**config.mk**
```make
export PLATFORM = ihp-sg13g2
export DESIGN_NAME = hazard_ctrl
export DESIGN_NICKNAME = d
export VERILOG_FILES = /design/src/rtl/hazard_ctrl.sv
export SDC_FILE = /design/constraint.sdc
export NUM_CORES = 1
export LEC_CHECK = 0
export BUFFER_PORTS_ARGS = -buffer_cell sg13g2_buf_2
export CAP_MARGIN = 20
export CORE_ASPECT_RATIO = 1.1
export CORE_UTILIZATION = 35
export CTS_BUF_LIST = sg13g2_buf_4 sg13g2_buf_8
export DETAILED_ROUTE_END_ITERATION = 7
export GPL_TIMING_DRIVEN = 0
export MAX_ROUTING_LAYER = Metal4
export PLACE_DENSITY_LB_ADDON = 0.25
export SETUP_SLACK_MARGIN = 0.2
export SLEW_MARGIN = 20
export SYNTH_ARGS = -nofsm -noshare
export SYNTH_HDL_FRONTEND = slang
export SYNTH_SLANG_ARGS = --single-unit
export TNS_END_PERCENT = 5
```
**constraint.sdc**
```tcl
create_clock -name clk -period 1.5 [get_ports clk]
set_input_delay 0.225 -clock clk [delete_from_list [all_inputs] [get_ports clk]]
set_output_delay 0.225 -clock clk [all_outputs]
set_load 0.02 [all_outputs]
```
**src/rtl/hazard_ctrl.sv**
```systemverilog
// ---------------------------------------------------------------------------
// hazard_ctrl
// Central pipeline hazard controller for the 5-stage RV32 core
// (IF, ID, EX, MEM, WB).  It arbitrates trap, data-memory wait, multi-cycle
// EX busy, taken branch and load-use hazards into per-stage stall/flush
// vectors and an IF redirect.  A wait FSM tracks MEM/EX waits, and a
// watchdog releases a memory stall that has lasted too long.  Two
// performance counters record stalled and redirected cycles.
//
// Ports
//   clk, rst_n          core clock, asynchronous active-low reset
//   load_use_stall_i    load-use hazard from forwarding unit
//   exe_busy_i          multi-cycle EX op still running
//   mem_req_i           MEM stage has an active data-memory access
//   mem_ready_i         data memory completes the access this cycle
//   branch_taken_i      EX resolved a taken branch/jump
//   branch_target_i     redirect target for branch_taken_i
//   trap_i              MEM stage raises exception/interrupt
//   trap_pc_i           handler address for trap_i
//   stall_o             per-stage hold, bit0=IF ... bit4=WB (combinational)
//   flush_o             per-stage bubble insert, same order (combinational)
//   pc_redirect_o       IF loads new_pc_o this cycle (combinational)
//   new_pc_o            redirect address (combinational)
//   mem_timeout_o       sticky watchdog error flag (registered)
//   stall_cnt_o         cycles with stall_o[0]=1 (registered, wraps)
//   flush_cnt_o         redirects issued (registered, wraps)
// ---------------------------------------------------------------------------
module hazard_ctrl #(
    parameter int PC_WIDTH    = 32,
    parameter int MEM_TIMEOUT = 256,
    parameter int CNT_WIDTH   = 32
) (
    input  logic                 clk,
    input  logic                 rst_n,
    input  logic                 load_use_stall_i,
    input  logic                 exe_busy_i,
    input  logic                 mem_req_i,
    input  logic                 mem_ready_i,
    input  logic                 branch_taken_i,
    input  logic [PC_WIDTH-1:0]  branch_target_i,
    input  logic                 trap_i,
    input  logic [PC_WIDTH-1:0]  trap_pc_i,
    output logic [4:0]           stall_o,
    output logic [4:0]           flush_o,
    output logic                 pc_redirect_o,
    output logic [PC_WIDTH-1:0]  new_pc_o,
    output logic                 mem_timeout_o,
    output logic [CNT_WIDTH-1:0] stall_cnt_o,
    output logic [CNT_WIDTH-1:0] flush_cnt_o
);

    localparam int WC_W = (MEM_TIMEOUT > 2) ? $clog2(MEM_TIMEOUT) : 1;
    localparam logic [WC_W-1:0] WC_LAST = WC_W'(MEM_TIMEOUT - 1);

    typedef enum logic [1:0] {
        ST_RUN      = 2'd0,
        ST_MEM_WAIT = 2'd1,
        ST_EXE_WAIT = 2'd2
    } state_t;

    state_t                r_state;
    logic [WC_W-1:0]       r_wait_cnt;
    logic                  r_mem_timeout;
    logic [CNT_WIDTH-1:0]  r_stall_cnt;
    logic [CNT_WIDTH-1:0]  r_flush_cnt;

    state_t                w_next_state;
    logic [WC_W-1:0]       w_next_wait_cnt;
    logic                  w_mem_pending;
    logic                  w_fire;
    logic                  w_set_timeout;
    logic [4:0]            w_stall;
    logic [4:0]            w_flush;
    logic                  w_redirect;
    logic [PC_WIDTH-1:0]   w_new_pc;

    // Hazard arbitration: trap > mem wait (or watchdog release) > exe busy > branch > load-use
    always_comb begin
        w_mem_pending   = mem_req_i && !mem_ready_i;
        // A trap aborts the wait, so it also pre-empts the watchdog.
        w_fire          = (r_state == ST_MEM_WAIT) && (r_wait_cnt == WC_LAST) &&
                          w_mem_pending && !trap_i;
        w_next_state    = ST_RUN;
        w_next_wait_cnt = {WC_W{1'b0}};
        w_set_timeout   = 1'b0;
        w_stall         = 5'b00000;
        w_flush         = 5'b00000;
        w_redirect      = 1'b0;
        w_new_pc        = {PC_WIDTH{1'b0}};
        if (!rst_n) begin
            // Outputs held at zero during reset regardless of inputs.
            w_next_state = ST_RUN;
        end else if (trap_i) begin
            w_flush    = 5'b01111;
            w_redirect = 1'b1;
            w_new_pc   = trap_pc_i;
        end else if (w_fire) begin
            // Release the pipeline and flag the error; nothing else acts this cycle.
            w_set_timeout = 1'b1;
        end else if (w_mem_pending) begin
            w_stall      = 5'b01111;
            w_flush      = 5'b10000;
            w_next_state = ST_MEM_WAIT;
            // Counting starts on the first cycle spent in MEM_WAIT, so the
            // watchdog allows MEM_TIMEOUT stalled cycles before it fires.
            if (r_state == ST_MEM_WAIT) begin
                w_next_wait_cnt = r_wait_cnt + {{(WC_W-1){1'b0}}, 1'b1};
            end else begin
                w_next_wait_cnt = {WC_W{1'b0}};
            end
        end else if (exe_busy_i) begin
            w_stall      = 5'b00111;
            w_flush      = 5'b01000;
            w_next_state = ST_EXE_WAIT;
        end else if (branch_taken_i) begin
            // Wins over load-use: the dependent younger instruction is flushed.
            w_flush    = 5'b00011;
            w_redirect = 1'b1;
            w_new_pc   = branch_target_i;
        end else if (load_use_stall_i) begin
            w_stall = 5'b00011;
            w_flush = 5'b00100;
        end else begin
            w_next_state = ST_RUN;
        end
    end

    // Wait FSM, watchdog counter, sticky timeout flag and performance counters
    always_ff @(posedge clk or negedge rst_n) begin
        if (!rst_n) begin
            r_state       <= ST_RUN;
            r_wait_cnt    <= {WC_W{1'b0}};
            r_mem_timeout <= 1'b0;
            r_stall_cnt   <= {CNT_WIDTH{1'b0}};
            r_flush_cnt   <= {CNT_WIDTH{1'b0}};
        end else begin
            r_state    <= w_next_state;
            r_wait_cnt <= w_next_wait_cnt;
            if (w_set_timeout) begin
                r_mem_timeout <= 1'b1;
            end else begin
                r_mem_timeout <= r_mem_timeout;
            end
            if (w_stall[0]) begin
                r_stall_cnt <= r_stall_cnt + {{(CNT_WIDTH-1){1'b0}}, 1'b1};
            end else begin
                r_stall_cnt <= r_stall_cnt;
            end
            if (w_redirect) begin
                r_flush_cnt <= r_flush_cnt + {{(CNT_WIDTH-1){1'b0}}, 1'b1};
            end else begin
                r_flush_cnt <= r_flush_cnt;
            end
        end
    end

    assign stall_o       = w_stall;
    assign flush_o       = w_flush;
    assign pc_redirect_o = w_redirect;
    assign new_pc_o      = w_new_pc;
    assign mem_timeout_o = r_mem_timeout;
    assign stall_cnt_o   = r_stall_cnt;
    assign flush_cnt_o   = r_flush_cnt;

endmodule

```
; Yosys cells after proc, flatten, opt, wreduce, memory -nomap -nowiden
; Cells that the tools add are included.
; Widths: inputs -> output; s select.
[op_classes]
n_addsub = 3
eq_ne = 2
n_mux = 39
n_reduce_logical = 6
[ops]
columns = op, count
row1 = $mux 32, 6
row2 = $add 32x1->32 const B, 2
row3 = $mux 8, 5
row4 = $mux 4, 5
row5 = $mux 5, 4
row6 = $mux 2, 7
row7 = $mux 1, 9
row8 = $mux 3, 3
row9 = $add 8x1->8 const B, 1
row10 = $eq 8x8->1 const B, 1
row11 = $logic_and 1x1->1, 4
row12 = $eq 2x1->1 const B, 1
row13 = $logic_not 1->1, 2
[totals]
register_bits = 75
in_bits = 72
output_inout_bits = 108
word_cells = 55

; Longest topological paths before layout
; Gate-level depths: netlist (run 1).
[logic_depth]
depth_word = 7
depth_mapped = 8
mapped_depth_nobuf = 5

; Worst setup path after synthesis (run 1)
; No wires, ideal clock.
[synth_timing]
path_kind = register -> register
start = reg r_flush_cnt[3], in the netlist flush_cnt_o[3]
end = reg r_flush_cnt[31], in the netlist flush_cnt_o[31]
setup_time_ns = 0.124
arrival_time_ns = 1.241
t_required_ns = 1.376
slack_ns = 0.135
path_stages_with_launch = 7
n_path_buf = 1
synth_period_minus_slack_ns = 1.365
path_cell_list = dfrbpq_1 and4_1 nand4_1 nor4_2 buf_8 nand4_1 xnor2_1
[synth_between]
elab_chain_len = 1
[synth_lines]
columns = item, line
row1 = "start, declared", 65  ; logic [CNT_WIDTH-1:0] r_flush_cnt;
row2 = "start signal, assigned", 135  ; r_flush_cnt <= {CNT_WIDTH{1'b0}};
row3 = "start signal, assigned", 150  ; r_flush_cnt <= r_flush_cnt + {{(CNT_WIDTH-1){1'b0}}, 1'b1};
row4 = "start signal, assigned", 152  ; r_flush_cnt <= r_flush_cnt;
row5 = $add 32x1->32, 150
; Every way passes these cells.
; A chain may end at the register's enable or synchronous reset.

; Final worst setup path (run 1)
[layout_timing]
start = reg r_wait_cnt[3]
end = out stall_o[3]
[layout_between]
elab_chain_len = 7
[layout_lines]
columns = item, line
row1 = "start, declared", 62  ; logic [WC_W-1:0] r_wait_cnt;
row2 = "start signal, assigned", 132  ; r_wait_cnt <= {WC_W{1'b0}};
row3 = "start signal, assigned", 138  ; r_wait_cnt <= w_next_wait_cnt;
row4 = $eq 8x8->1, 81  ; w_fire = (r_state == ST_MEM_WAIT) && (r_wait_cnt == WC_LAST) &&
row5 = $logic_and 1x1->1 (2 in a row), 81
row6 = $logic_and 1x1->1, 82  ; w_mem_pending && !trap_i;
row7 = $mux 4, 97  ; end else if (w_fire) begin
row8 = $mux 4, 93  ; end else if (trap_i) begin
row9 = $mux 4, 90  ; if (!rst_n) begin
row10 = "end, declared", 43  ; output logic [4:0] stall_o,
; Every way passes these cells.

==> results of run 1 <==
## what timing repair did
item / 4_1_cts / 5_1_grt
setup buffers: 22 / 3
hold endpoints to repair: 0 / 0
gates resized for setup: 73 / 80
endpoints found under the setup margin: 111 / 93
pin swaps: 12 / 76
## logic make-up (layout without fill, tap and decap cells)
logic type             Yosys count  after routing  share of synthesized area
AO/OA/AOI/OAI                   36             36                    0.05679
XOR/XNOR                        71             71                     0.1505
buffers and inverters           62            325                    0.05961
flip-flops                      75             75                     0.5365
other                            1              1                   0.001060
AND/OR/NAND/NOR                136            136                     0.1955
## layout make-up
type                            count  area share
Buffer                             26     0.04398
Inverter                           36     0.01858
Clock buffer                       17     0.03767
Sequential cell                    75      0.3486
Timing Repair Buffer              231      0.2786
Tie cell                            1   0.0006819
Clock inverter                     15    0.007671
Multi-Input combinational cell    243      0.2642
## power breakdown
group | internal [W] | switching (W)
combinational | 0.000369 | 0.000343
clock | 0.000854 | 0.000571
sequential | 0.00291 | 0.000103
total | 0.00413 | 0.00102
## per-layer routing
layer	vias to the layer above	global-route usage
Metal5	-	-
Metal4	0	0.0008861
Metal3	120	0.1332
Metal2	1680	0.1821
Metal1	1882	-
## flip-flops by register name, summed over array words and instances, names as in the netlist
signal and flops:
r_wait_cnt 8, r_state 2, stall_cnt_o 32, flush_cnt_o 32, mem_timeout_o 1
## per-stage QoR
| step | TNS, ns | hold slack [ns] | instance area, um2 | instances | power (W) |
|---|---|---|---|---|---|
| after floorplan | 0 | 0.2809 | 6864 | 381 | 0.003274 |
| after global placement | -80.56 | 0.2691 | 8479 | 559 | 0.003561 |
| after detailed placement | -48.30 | 0.2745 | 8682 | 587 | 0.003588 |
| after CTS | 0 | 0.1751 | 9854 | 641 | 0.005077 |
| after global routing | -0.2716 | 0.1954 | 10640 | 644 | 0.005309 |
| final | 0 | 0.2069 | 10640 | 644 | 0.005146 |
## worst min-delay path by stage
stage | end | start | cells after the start
after global routing | r_state[1]$_DFF_PN0_ | exe_busy_i | 2
after CTS | r_state[1]$_DFF_PN0_ | exe_busy_i | 2
final | r_state[1]$_DFF_PN0_ | exe_busy_i | 2
after global placement | stall_cnt_o[31]$_DFFE_PN0P_ | stall_cnt_o[31]$_DFFE_PN0P_ | 1
after detailed placement | flush_cnt_o[31]$_DFFE_PN0P_ | flush_cnt_o[31]$_DFFE_PN0P_ | 1
after floorplan | r_wait_cnt[0]$_DFF_PN0_ | r_wait_cnt[0]$_DFF_PN0_ | 1
## synthesized netlist by cell type
library cell  instances
nand2_1              18
nor4_2                2
o21ai_1               1
and3_1                8
nor2_1               16
or2_1                 2
buf_8                 1
nand2b_1              2
a22oi_1              32
nand3_1              23
xor2_1               11
and4_1                9
a21oi_1               2
dfrbpq_1             75
buf_1                21
and2_1               14
inv_1                36
nand4_1              34
nor4_1                1
a221oi_1              1
nor2b_1               3
nor3_1                4
buf_2                 4
tielo                 1
xnor2_1              60
==> results.md, run 1 <==
Final layout:
- The top cell types in the final layout, fill and taps aside, are buf_2, buf_8, xnor2_1.
- The commonest non-fill, non-tap cell in the layout is buf_2.
- The repair_antennas step left the layout with diodes totalling 0.
- The sequential cells in the finished layout cover a total of 3710 um2.
- The layout overhead on the synthesized area is 55.39%.
- In the final layout, the multi-input gates occupy 2812 um2.
- The final core utilization is 0.5573.
- At the end of the flow, the number of nets in the layout was 703.
- The number of fill cells in the layout is 991.
- The fraction of layout cells with a size suffix above 1 is 0.4270.

Floorplan:
- The floorplan step defined a core boundary enclosing 19,100 um2.
- The count of boundary I/O pins is 180.
- The horizontal extent of the die is 168.4 um.
- The starting density of the core is 0.3586.
- The full die area is 30,600 um2.
- The floorplan step set the die height to 181.7 um.
- Tap insertion was completed with 0 tapcells.
- The floorplan has 38 rows.

Detailed routing:
- The routed length per instance is 29.38 um.
- Once detail routing completed, the nets flagged for antenna violations numbered 0.
- Using the TritonRoute via totals, the vias-per-cell ratio works out to 5.717.
- The detailed-router iteration count before antenna repair is 4.
- The Metal4 wirelength from detailed routing is 740 um.
- In this run the top signal layer used is Metal4.
- The via count is 3,682.
- After the first detailed-routing iteration, the DRC count stood at 153.
- After detailed routing, the total wire length is 18,920 um.
- The total DRC errors in the routed layout is 0.
- The Metal2 routed wirelength after detailed routing is 9319 um.
- The routed wire length on Metal3 is 8863 um.

Worst setup path:
- The largest individual stage delay along the critical path comes from the cell and4_2.
- The critical path arrival is 1.25 ns.
- The reg-to-reg critical path endpoint is mem_timeout_o$_DFFE_PN0P_.
- The critical path contains buffers and inverters numbering 4 combined.
- Counting stages on the worst path, the most repeated cell is buf_2.
- The worst register-to-register path begins at r_wait_cnt[3]$_DFF_PN0_.
- The biggest fanout along the worst timing path is 3.
- The cell family contributing the most delay on the critical path is buffers and inverters.
- The critical setup path kind is reg -> out.
- The start point of the critical path is r_wait_cnt[3]$_DFF_PN0_.
- The signal on the critical path passes through and4_2 > nand4_1 > buf_1 > o21ai_1 > buf_2 > nor2_2 > buf_2 > buf_8.
- In this run the register-to-register setup slack is 0.05 ns.
- The worst setup path is captured at an output pin.
- The last element of the critical path is stall_o[3].
- For the worst setup path, the data required time is 1.27 ns.
- The startpoint type of the worst setup path is a flop.
- The length in cells of the worst reg-to-reg path is 13.
- In this design, the stage delay of the slowest critical-path cell is 0.19 ns.
- The logic depth of the worst path, buffers included is 8.

Place:
- The post-placement setup slack is -0.7356 ns.
- The number of input and output port buffers inserted is 178.
- After legalization and detailed placement, the total HPWL measured 13,730 um.
- Routability-driven placement finished with a final weighted congestion of 0.8145.

Clocking:
- Clock-pin slew was measured on the worst setup and hold paths at 0.03 ns.
- In this run, CTS created clock tree buffers numbering 17.
- TritonCTS built the clock tree.
- The clock passes through at most 2 buffers.
- The number of clock sinks is 75.
- The number of levels the H-tree was split into is 4.
- Clock latency on the worst-skew pair, taken at its later pin, is 0.23 ns.
- For this design, the CTS-stage hold fixing added 0 buffers.
- The cell chosen for the clock root is buf_8.

Yosys:
- After technology mapping, the gate count stands at 381.
- Counting flops and latches in the post-synthesis netlist gives 75.
- Summed over all instances, the cell type with the most area after synthesis is dfrbpq_1.
- By area the synthesized netlist is led by dfrbpq_1, xnor2_1, nand4_1, a22oi_1, nand3_1.
- The post-synth design cell area is 6849 um2.
- The total nets after synthesis is 453.
- The fraction of post-synthesis cell area in the top cell type by area is 0.5365.
- The number of different library cells in the post-synthesis netlist is 25.
- For this run, the number of Yosys warnings is 1.
- Of the synthesized area, sequential elements account for 0.5365.
- After synthesis, the mean cell area works out to 17.98 um2.

Timing:
- The max-fanout violation count is 1.
- Clock skew on the completed layout was measured at 0.006506 ns.
- The maximum clock frequency is 679.7 MHz.
- The final-report max-slew violation count is 0.
- The time the worst path needs with I/O delays and setup is 1.471 ns.
- The number of hold-slack violations in the final timing report came to 0.
- The period utilization is 0.9809.
- At the pin with the least slew margin, the transition time is 0.3321 ns.
- The remaining max-slew budget at the tightest pin is 0.8676.
- Setup repair after global routing could not meet its margin everywhere.
- Setup slack closes at 0.02870 ns.
- The final-report setup violation count is 0.

Global route:
- For this run, the total global-route usage over all layers was measured as 0.1079.
- The largest net degree at the start of global routing is 17.
- The number of antenna violations at the first check in global routing came to 0.
- The number of global-route vias before repair is 3,814.
- The first global-routing pass estimated 26,570 um of wire.
- After global routing the overflow that remains totals 0.

Power:
- For this design the ratio of total power to cell area is 483.5 nW/um2.
- The worst IR drop on VDD is 5.336 mV.
- Summed over all cells, the static leakage comes to 636.6 nW.

Run:
- Across the run, the number of max-cap violations was 0.

Min path:
- The worst hold path belongs to the class in -> reg.

Status:
- The checks that failed: fanout limit.
- The flow ran to the end, but the final reports show violations.
No activity file was read; power rests on OpenSTA's default activity.
==> inputs of run 2 (changes only) <==
--- a/config.mk
+++ b/config.mk
@@ -8,10 +8,11 @@
 export BUFFER_PORTS_ARGS = -buffer_cell sg13g2_buf_2
 export CAP_MARGIN = 20
 export CORE_ASPECT_RATIO = 1.1
-export CORE_UTILIZATION = 35
-export CTS_BUF_LIST = sg13g2_buf_4 sg13g2_buf_8
+export CORE_UTILIZATION = 49
+export CTS_BUF_LIST = sg13g2_buf_16
 export DETAILED_ROUTE_END_ITERATION = 7
 export GPL_TIMING_DRIVEN = 0
+export HOLD_SLACK_MARGIN = 0.05
 export MAX_ROUTING_LAYER = Metal4
 export PLACE_DENSITY_LB_ADDON = 0.25
 export SETUP_SLACK_MARGIN = 0.2
==> results.md, run 2 (synthesis results as in run 1) <==
Status:
- The run finished, with violations left.
- The final reports fail on fanout limit, setup timing.

Floorplan:
- The count of boundary I/O pins is 180.
- In this run the horizontal extent of the chip is 147.7 um.
- The number of well-tap cells placed is 0.
- The starting density of the core is 0.5041.
- After floorplanning, the core was divided into 32 placement rows.
- The total core area is 13,590 um2.
- The floorplan step defined a die boundary enclosing 23,490 um2.
- The floorplan die height is 159 um.

Clocking:
- The tree is rooted in a buf_16.
- The clock tree from TritonCTS is built.
- The number of clock sinks is 75.
- For this design, the CTS-stage hold fixing added 0 buffers.
- In this run, CTS created clock tree buffers numbering 17.
- The clock-pin slew of the registers on the worst-case setup and hold paths is 0.02 ns.
- In this run the deepest clock path goes through 2 buffers.
- At the later pin of the worst-skew pair, clock insertion delay measures 0.21 ns.
- The H-tree generated during clock tree synthesis spans 4 levels.

Global route:
- The final global-route overflow total is 0.
- The first global-routing pass estimated 27,530 um of wire.
- The total global-route track usage is 0.1455.
- The number of antenna violations at the first check in global routing is 0.
- Entering global routing, the biggest net connects 17 pins.
- The number of global-route vias before repair is 3,837.

Final layout:
- In the final layout, the share of cells above drive strength 1 is 0.4193.
- The number of antenna diodes is 0.
- The layout overhead on the synthesized area is 62.81%.
- Summing all multi-input logic gate instances after layout gives 2827 um2.
- The post-layout instance area is 11,150 um2.
- The count of nets after finishing is 722.
- The library cell used most frequently in the layout, excluding fill and tap cells, is buf_2.
- Counting the fill cells in the layout gives 463.
- Summing all flip-flop and latch instances after layout gives 3710 um2.
- Excluding fillers, the count of instances in the completed layout stands at 663.
- In the layout the commonest cells are buf_2, xnor2_1, buf_1.

Detailed routing:
- Dividing the detail-routed via count by the number of cells gives 6.128.
- The via count is 4,063.
- The routed length per instance is 31.31 um.
- The detailed-router iteration count before antenna repair is 4.
- In this run the remaining antenna-violating nets after routing total 0.
- For this block, the initial DRC count from the detailed router was 300.
- The total DRC errors in the routed layout is 0.
- The final wirelength is 20,760 um.

Timing:
- The final-report max-slew violation count is 0.
- Setup repair after global routing could not meet its margin everywhere.
- The number of hold-slack violations in the final timing report came to 0.
- The period utilization is 1.007.
- The routed design could run at a clock period as short as 1.510 ns.
- For the final database, setup skew stands at 0.004740 ns.
- The remaining max-slew budget at the tightest pin is 0.8437.
- The worst slack on hold paths is 0.2258 ns.
- The final-report setup violation count is 1.
- The slew at the pin closest to its max-slew limit is 0.3920 ns.
- The maximum clock frequency is 662.3 MHz.
- The slack of the critical path is -0.009827 ns.
- The max-fanout violation count is 1.

Power:
- Of the total power, registers draw 0.489.
- For this design the static power due to leakage is 287.8 nW.
- The combinational fraction of design power is 0.129.
- The analysis attributes to net switching a power of 0.001193 W.
- The power per cell area is 552.2 nW/um2.
- The internal power contribution is 0.004965 W.
- The power share of the clock group is 0.382.
- IR analysis of the VDD net gives a maximum drop of 6.310 mV.
- The switching portion of total power is 0.1937.

Place:
- After detailed placement, the design holds a cell count of 586.
- The standard cell area after detailed placement is 8675 um2.
- The routability congestion estimate from global placement is 0.8103.
- Buffers placed on the I/O ports in this run total 178.
- The sum of net half-perimeters after detailed placement is 13,150 um.

Min path:
- The start point of the worst min-delay path is exe_busy_i.
- The min-delay analysis places its worst path in the category in -> reg.

Worst setup path:
- STA puts the critical path data arrival time at 1.61 ns.
- The critical setup path kind is reg -> reg.
- The worst setup path is captured at a flop.
- The launch instance of the worst register-to-register path is r_wait_cnt[1]$_DFF_PN0_.
- The worst stage delay on the critical path is 0.25 ns.
- Tracing the worst setup path back leads to its startpoint at r_wait_cnt[1]$_DFF_PN0_.
- The signal on the critical path passes through and4_2 > nand4_1 > o21ai_1 > nor2_2 > buf_1 > buf_1 > buf_1 > buf_1 > buf_1 > buf_2 > buf_2 > buf_1.
- The most repeated library cell on the critical path is buf_1.
- The biggest fanout along the worst timing path is 3.
- STA classifies the critical path startpoint as a flop.
- The required time reported for the critical path endpoint is 1.60 ns.
- The cell type of the slowest stage on the worst timing path is o21ai_1.

Run:
- The max-capacitance violation count is 0.
-- run 2: worst max-delay path: cells and delay by family, from the launching register on --
| family | cells | cell delay [ns] |
|---|---|---|
| buffers and inverters | 8 | 0.57 |
| AND/OR/NAND/NOR | 3 | 0.41 |
| AO/OA/AOI/OAI | 1 | 0.25 |
| flip-flops | 1 | 0.18 |
-- run 2: power groups by stage --
stage	Sequential (W)	Clock, W	Combinational [W]
after floorplan	0.00309	0	0.000184
after global placement	0.00303	0	0.000529
after detailed placement	0.00303	0	0.000557
after CTS	0.00302	0.00237	0.000618
after global routing	0.00302	0.00247	0.000834
final	0.00301	0.00235	0.000794
-- run 2: path summary, 6_finish.rpt --
check	cells after the start	slack, ns	to
hold / removal	2	0.23	r_state[1]$_DFF_PN0_
hold reg to reg	1	0.28	stall_cnt_o[11]$_DFFE_PN0P_
min in group asynchronous	4	0.41	r_wait_cnt[6]$_DFF_PN0_
max in group asynchronous	5	0.56	stall_cnt_o[17]$_DFFE_PN0P_
setup / recovery	12	-0.01	r_state[0]$_DFF_PN0_
setup reg to reg	12	-0.01	r_state[0]$_DFF_PN0_
-- run 2: area by class of cell --
cell class                      instances  area share
Timing Repair Buffer                  250      0.2792
Clock buffer                           17     0.06915
Clock inverter                         15    0.007322
Sequential cell                        75      0.3327
Inverter                               36     0.01822
Buffer                                 26     0.03921
Tie cell                                1   0.0006508
Multi-Input combinational cell        243      0.2535
-- run 2: per-stage QoR --
stage	setup slack (ns)	TNS (ns)	total power (W)	util
after floorplan	0.1981	0	0.003274	-
after global placement	-0.8704	-76.67	0.003561	0.6241
after detailed placement	-0.6641	-44.93	0.003592	0.6385
after CTS	0.09139	0	0.006003	0.7539
after global routing	-0.08612	-0.2271	0.006325	0.8208
final	-0.009827	-0.009827	0.006158	0.8208
-- run 2: metal layers --
metal / up-vias / wire, um / GRT usage
Metal5: - / 0 / -
Metal4: 0 / 1410 / 0.003444
Metal3: 215 / 8706 / 0.1595
Metal1: 1930 / - / -
Metal2: 1918 / 10640 / 0.2696
-- run 2: timing repair --
item	CTS	global route
pin swaps	12	87
gates resized for setup	64	88
setup buffers	35	10
endpoints found under the setup margin	112	95
==> inputs of run 3 (changes only) <==
==> constraint.sdc (replaced) <==
create_clock -name clk -period 1.7 [get_ports clk]
set_input_delay 0.255 -clock clk [delete_from_list [all_inputs] [get_ports clk]]
set_output_delay 0.255 -clock clk [all_outputs]
set_load 0.02 [all_outputs]
==> results.md, run 3 (synthesis results as in run 1) <==
Power:
- Of the total power, registers draw 0.508.
- The internal power of the cells totals 0.004262 W.
- The worst IR drop on VDD is 13.34 mV.
- Summed over all cells, the static leakage comes to 324.7 nW.
- Of the total power, combinational logic draws 0.104.
- The share of total power dissipated in the clock network is 0.388.
- Of the total power, the share spent switching nets is 0.1841.
- The power per cell area is 529.1 nW/um2.
- The power spent charging and discharging nets is 0.0009616 W.

Timing:
- The final-report max-slew violation count was 0.
- The max-fanout violation count is 1.
- After layout, the minimum clock period comes to 1.491 ns.
- The worst slack on hold paths is 0.2615 ns.
- The slew at the pin closest to its max-slew limit is 0.3747 ns.
- The number of hold-slack violations in the final timing report was 0.
- The maximum clock frequency is 670.6 MHz.
- Setup repair after global routing could not meet its margin everywhere.
- Setup violations remaining at the end of the flow were counted as 0.
- Headroom to the max-slew limit came out at 0.8506.
- The summed negative setup slack over all endpoints is 0 ns.
- Setup slack closes at 0.2088 ns.
- The worst clock skew is 0.02017 ns.
- Dividing the final minimum period by the clock period gives 0.8772.

Final layout:
- The number of fill cells in the layout is 572.
- The number of antenna diodes is 0.
- The count of nets after finishing is 695.
- Leaving out fill and tap cells, the most frequent cells in the layout are buf_2, dfrbpq_1, xnor2_1.
- The final core utilization is 0.7266.
- Leaving out fill and tap cells, the most frequent cell in the layout is buf_2.
- The post-layout instance area is 9872 um2.
- In the final layout, the share of cells above drive strength 1 is 0.3850.
- Compared with the post-synthesis result, the final layout area differs by 44.13%.

Clocking:
- The clock tree from TritonCTS is built.
- In this run the deepest clock path goes through 2 buffers.
- The tree is rooted in a buf_16.
- The number of hold buffers added after CTS was 0.
- The number of clock buffers inserted by TritonCTS is 17.
- After clock tree synthesis, the clock-pin slew on the worst setup and hold paths is 0.02 ns.
- The number of levels the H-tree was split into is 4.
- The clock drives 75 sinks.
- The later-pin clock latency in the skew report is 0.22 ns.

Detailed routing:
- The detailed-router iteration count before antenna repair is 6.
- The final wirelength is 17,110 um.
- The via density per instance is 5.701.
- The routed length per instance is 27.34 um.
- The detailed router's first-iteration violation count is 206.
- The number of routed nets with antenna violations is 0.
- For this run, design rule violations remaining after detail routing come to 0.
- The final route contains 3,569 vias.

Place:
- Detailed placement ended at an HPWL of 13,210 um.
- The post-placement setup slack is -0.3462 ns.
- In this run the cell area measured after placement is 8660 um2.
- In this run the tool buffered the top-level ports with 178 buffer cells.
- The routability congestion estimate from global placement is 0.7955.

Floorplan:
- The number of rows created at floorplan is 32.
- For this configuration, the core starts out at a cell density of 0.5041.
- The count of boundary I/O pins is 180.
- From bottom edge to top edge, the die measures 159 um.
- In this run the horizontal extent of the chip is 147.7 um.
- The floorplan step defined a core boundary enclosing 13,590 um2.
- The die covers 23,490 um2.
- The number of well-tap cells placed is 0.

Worst setup path:
- The buffers plus inverters on the worst setup path is 8.
- The largest single stage delay on the critical path is 0.15 ns.
- The required time reported for the critical path endpoint is 1.44 ns.
- The critical path endpoint category is an output pin.
- The startpoint type of the worst setup path is an input pin.
- In this run the worst path has a maximum fanout of 8.
- The critical path arrival is 1.24 ns.
- The most repeated library cell on the critical path is buf_8.
- By startpoint and endpoint, the worst setup path is classified as in -> out.
- The cell family contributing the most delay on the critical path is buffers and inverters.
- The cell type of the slowest stage on the worst timing path is and3_1.
- The signal on the critical path passes through buf_2 > buf_8 > buf_8 > nor2b_2 > and3_1 > buf_8 > buf_8 > buf_8 > a22oi_1 > inv_1 > buf_2.

Global route:
- The number of global-route vias before repair is 3,735.
- The first global-routing pass estimated 26,150 um of wire.
- Across every metal layer, demand over resource in global routing totals 0.1372.
- Entering global routing, the biggest net connects 17 pins.
- The number of antenna violations at the first check in global routing is 0.
- The final global-route overflow total is 0.

Run:
- The max-capacitance violation count is 0.

Status:
- The flow ran to the end, but the final reports show violations.
- The checks that failed: fanout limit.

Min path:
- The path category of the worst min-delay check is in -> reg.
[run 3: cell count changes in the layout (fill, tap and decap cells not counted), moves of 3 or more]
cell / delta
buf_8: -35
buf_16: -12
buf_1: -16
nand2_2: -4
dfrbpq_1: +14
inv_1: -7
nand2_1: +4
buf_2: +34
dfrbpq_2: -14
inv_2: -3
[run 3: timing repair]
| action | in CTS | in global routing |
|---|---|---|
| pin swaps | 3 | 8 |
| setup buffers | 7 | 11 |
| gates resized for setup | 30 | 29 |
| endpoints found under the setup margin | 75 | 67 |
[run 3: path summary, 6_finish.rpt]
| path | slack (ns) | endpoint | depth (start not counted) | from |
|---|---|---|---|---|
| worst min register to register | 0.28 | r_wait_cnt[0]$_DFF_PN0_ | 1 | r_wait_cnt[0]$_DFF_PN0_ |
| min in group asynchronous | 0.32 | flush_cnt_o[17]$_DFFE_PN0P_ | 2 | rst_n |
| worst min-delay path | 0.26 | r_state[1]$_DFF_PN0_ | 2 | exe_busy_i |
| max in group asynchronous | 0.65 | stall_cnt_o[18]$_DFFE_PN0P_ | 4 | rst_n |
| worst max register to register | 0.26 | flush_cnt_o[28]$_DFFE_PN0P_ | 8 | flush_cnt_o[4]$_DFFE_PN0P_ |
| worst max-delay path | 0.21 | new_pc_o[19] | 11 | rst_n |
[run 3: metrics by stage]
stage	power [W]	cells
5_1_grt	0.005378	626
4_1_cts	0.005204	615
2_1_floorplan	0.002881	381
6_report	0.005224	626
3_5_place_dp	0.003161	586
3_3_place_gp	0.003134	559
[run 3: power groups by stage]
| stage | clock (W) | sequential (W) | combinational [W] |
|---|---|---|---|
| 6_report | 0.00203 | 0.00265 | 0.000544 |
| 5_1_grt | 0.00213 | 0.00267 | 0.000586 |
| 4_1_cts | 0.00204 | 0.00265 | 0.000509 |
| 3_5_place_dp | 0 | 0.00267 | 0.000492 |
| 3_3_place_gp | 0 | 0.00267 | 0.000466 |
| 2_1_floorplan | 0 | 0.00272 | 0.000162 |
[run 3: cell type report]
cell class,instances,area [um2],area share
Buffer,26,284.9,0.02886
Clock buffer,17,771.1,0.07811
Clock inverter,5,27.22,0.002757
Inverter,36,197.8,0.02003
Multi-Input combinational cell,243,2781,0.2817
Sequential cell,75,3685,0.3733
Tie cell,1,7.258,0.0007352
Timing Repair Buffer,223,2117,0.2145
[run 3: per-layer routing]
layer   routed length (um)  part of all wire  vias up  global-route usage
Metal1                   -                 -     1850                   -
Metal2                8852              0.52     1626              0.2434
Metal3                7865              0.46       93              0.1603
Metal4                 395             0.023        0            0.001531
Metal5                   0                 0        -                   -
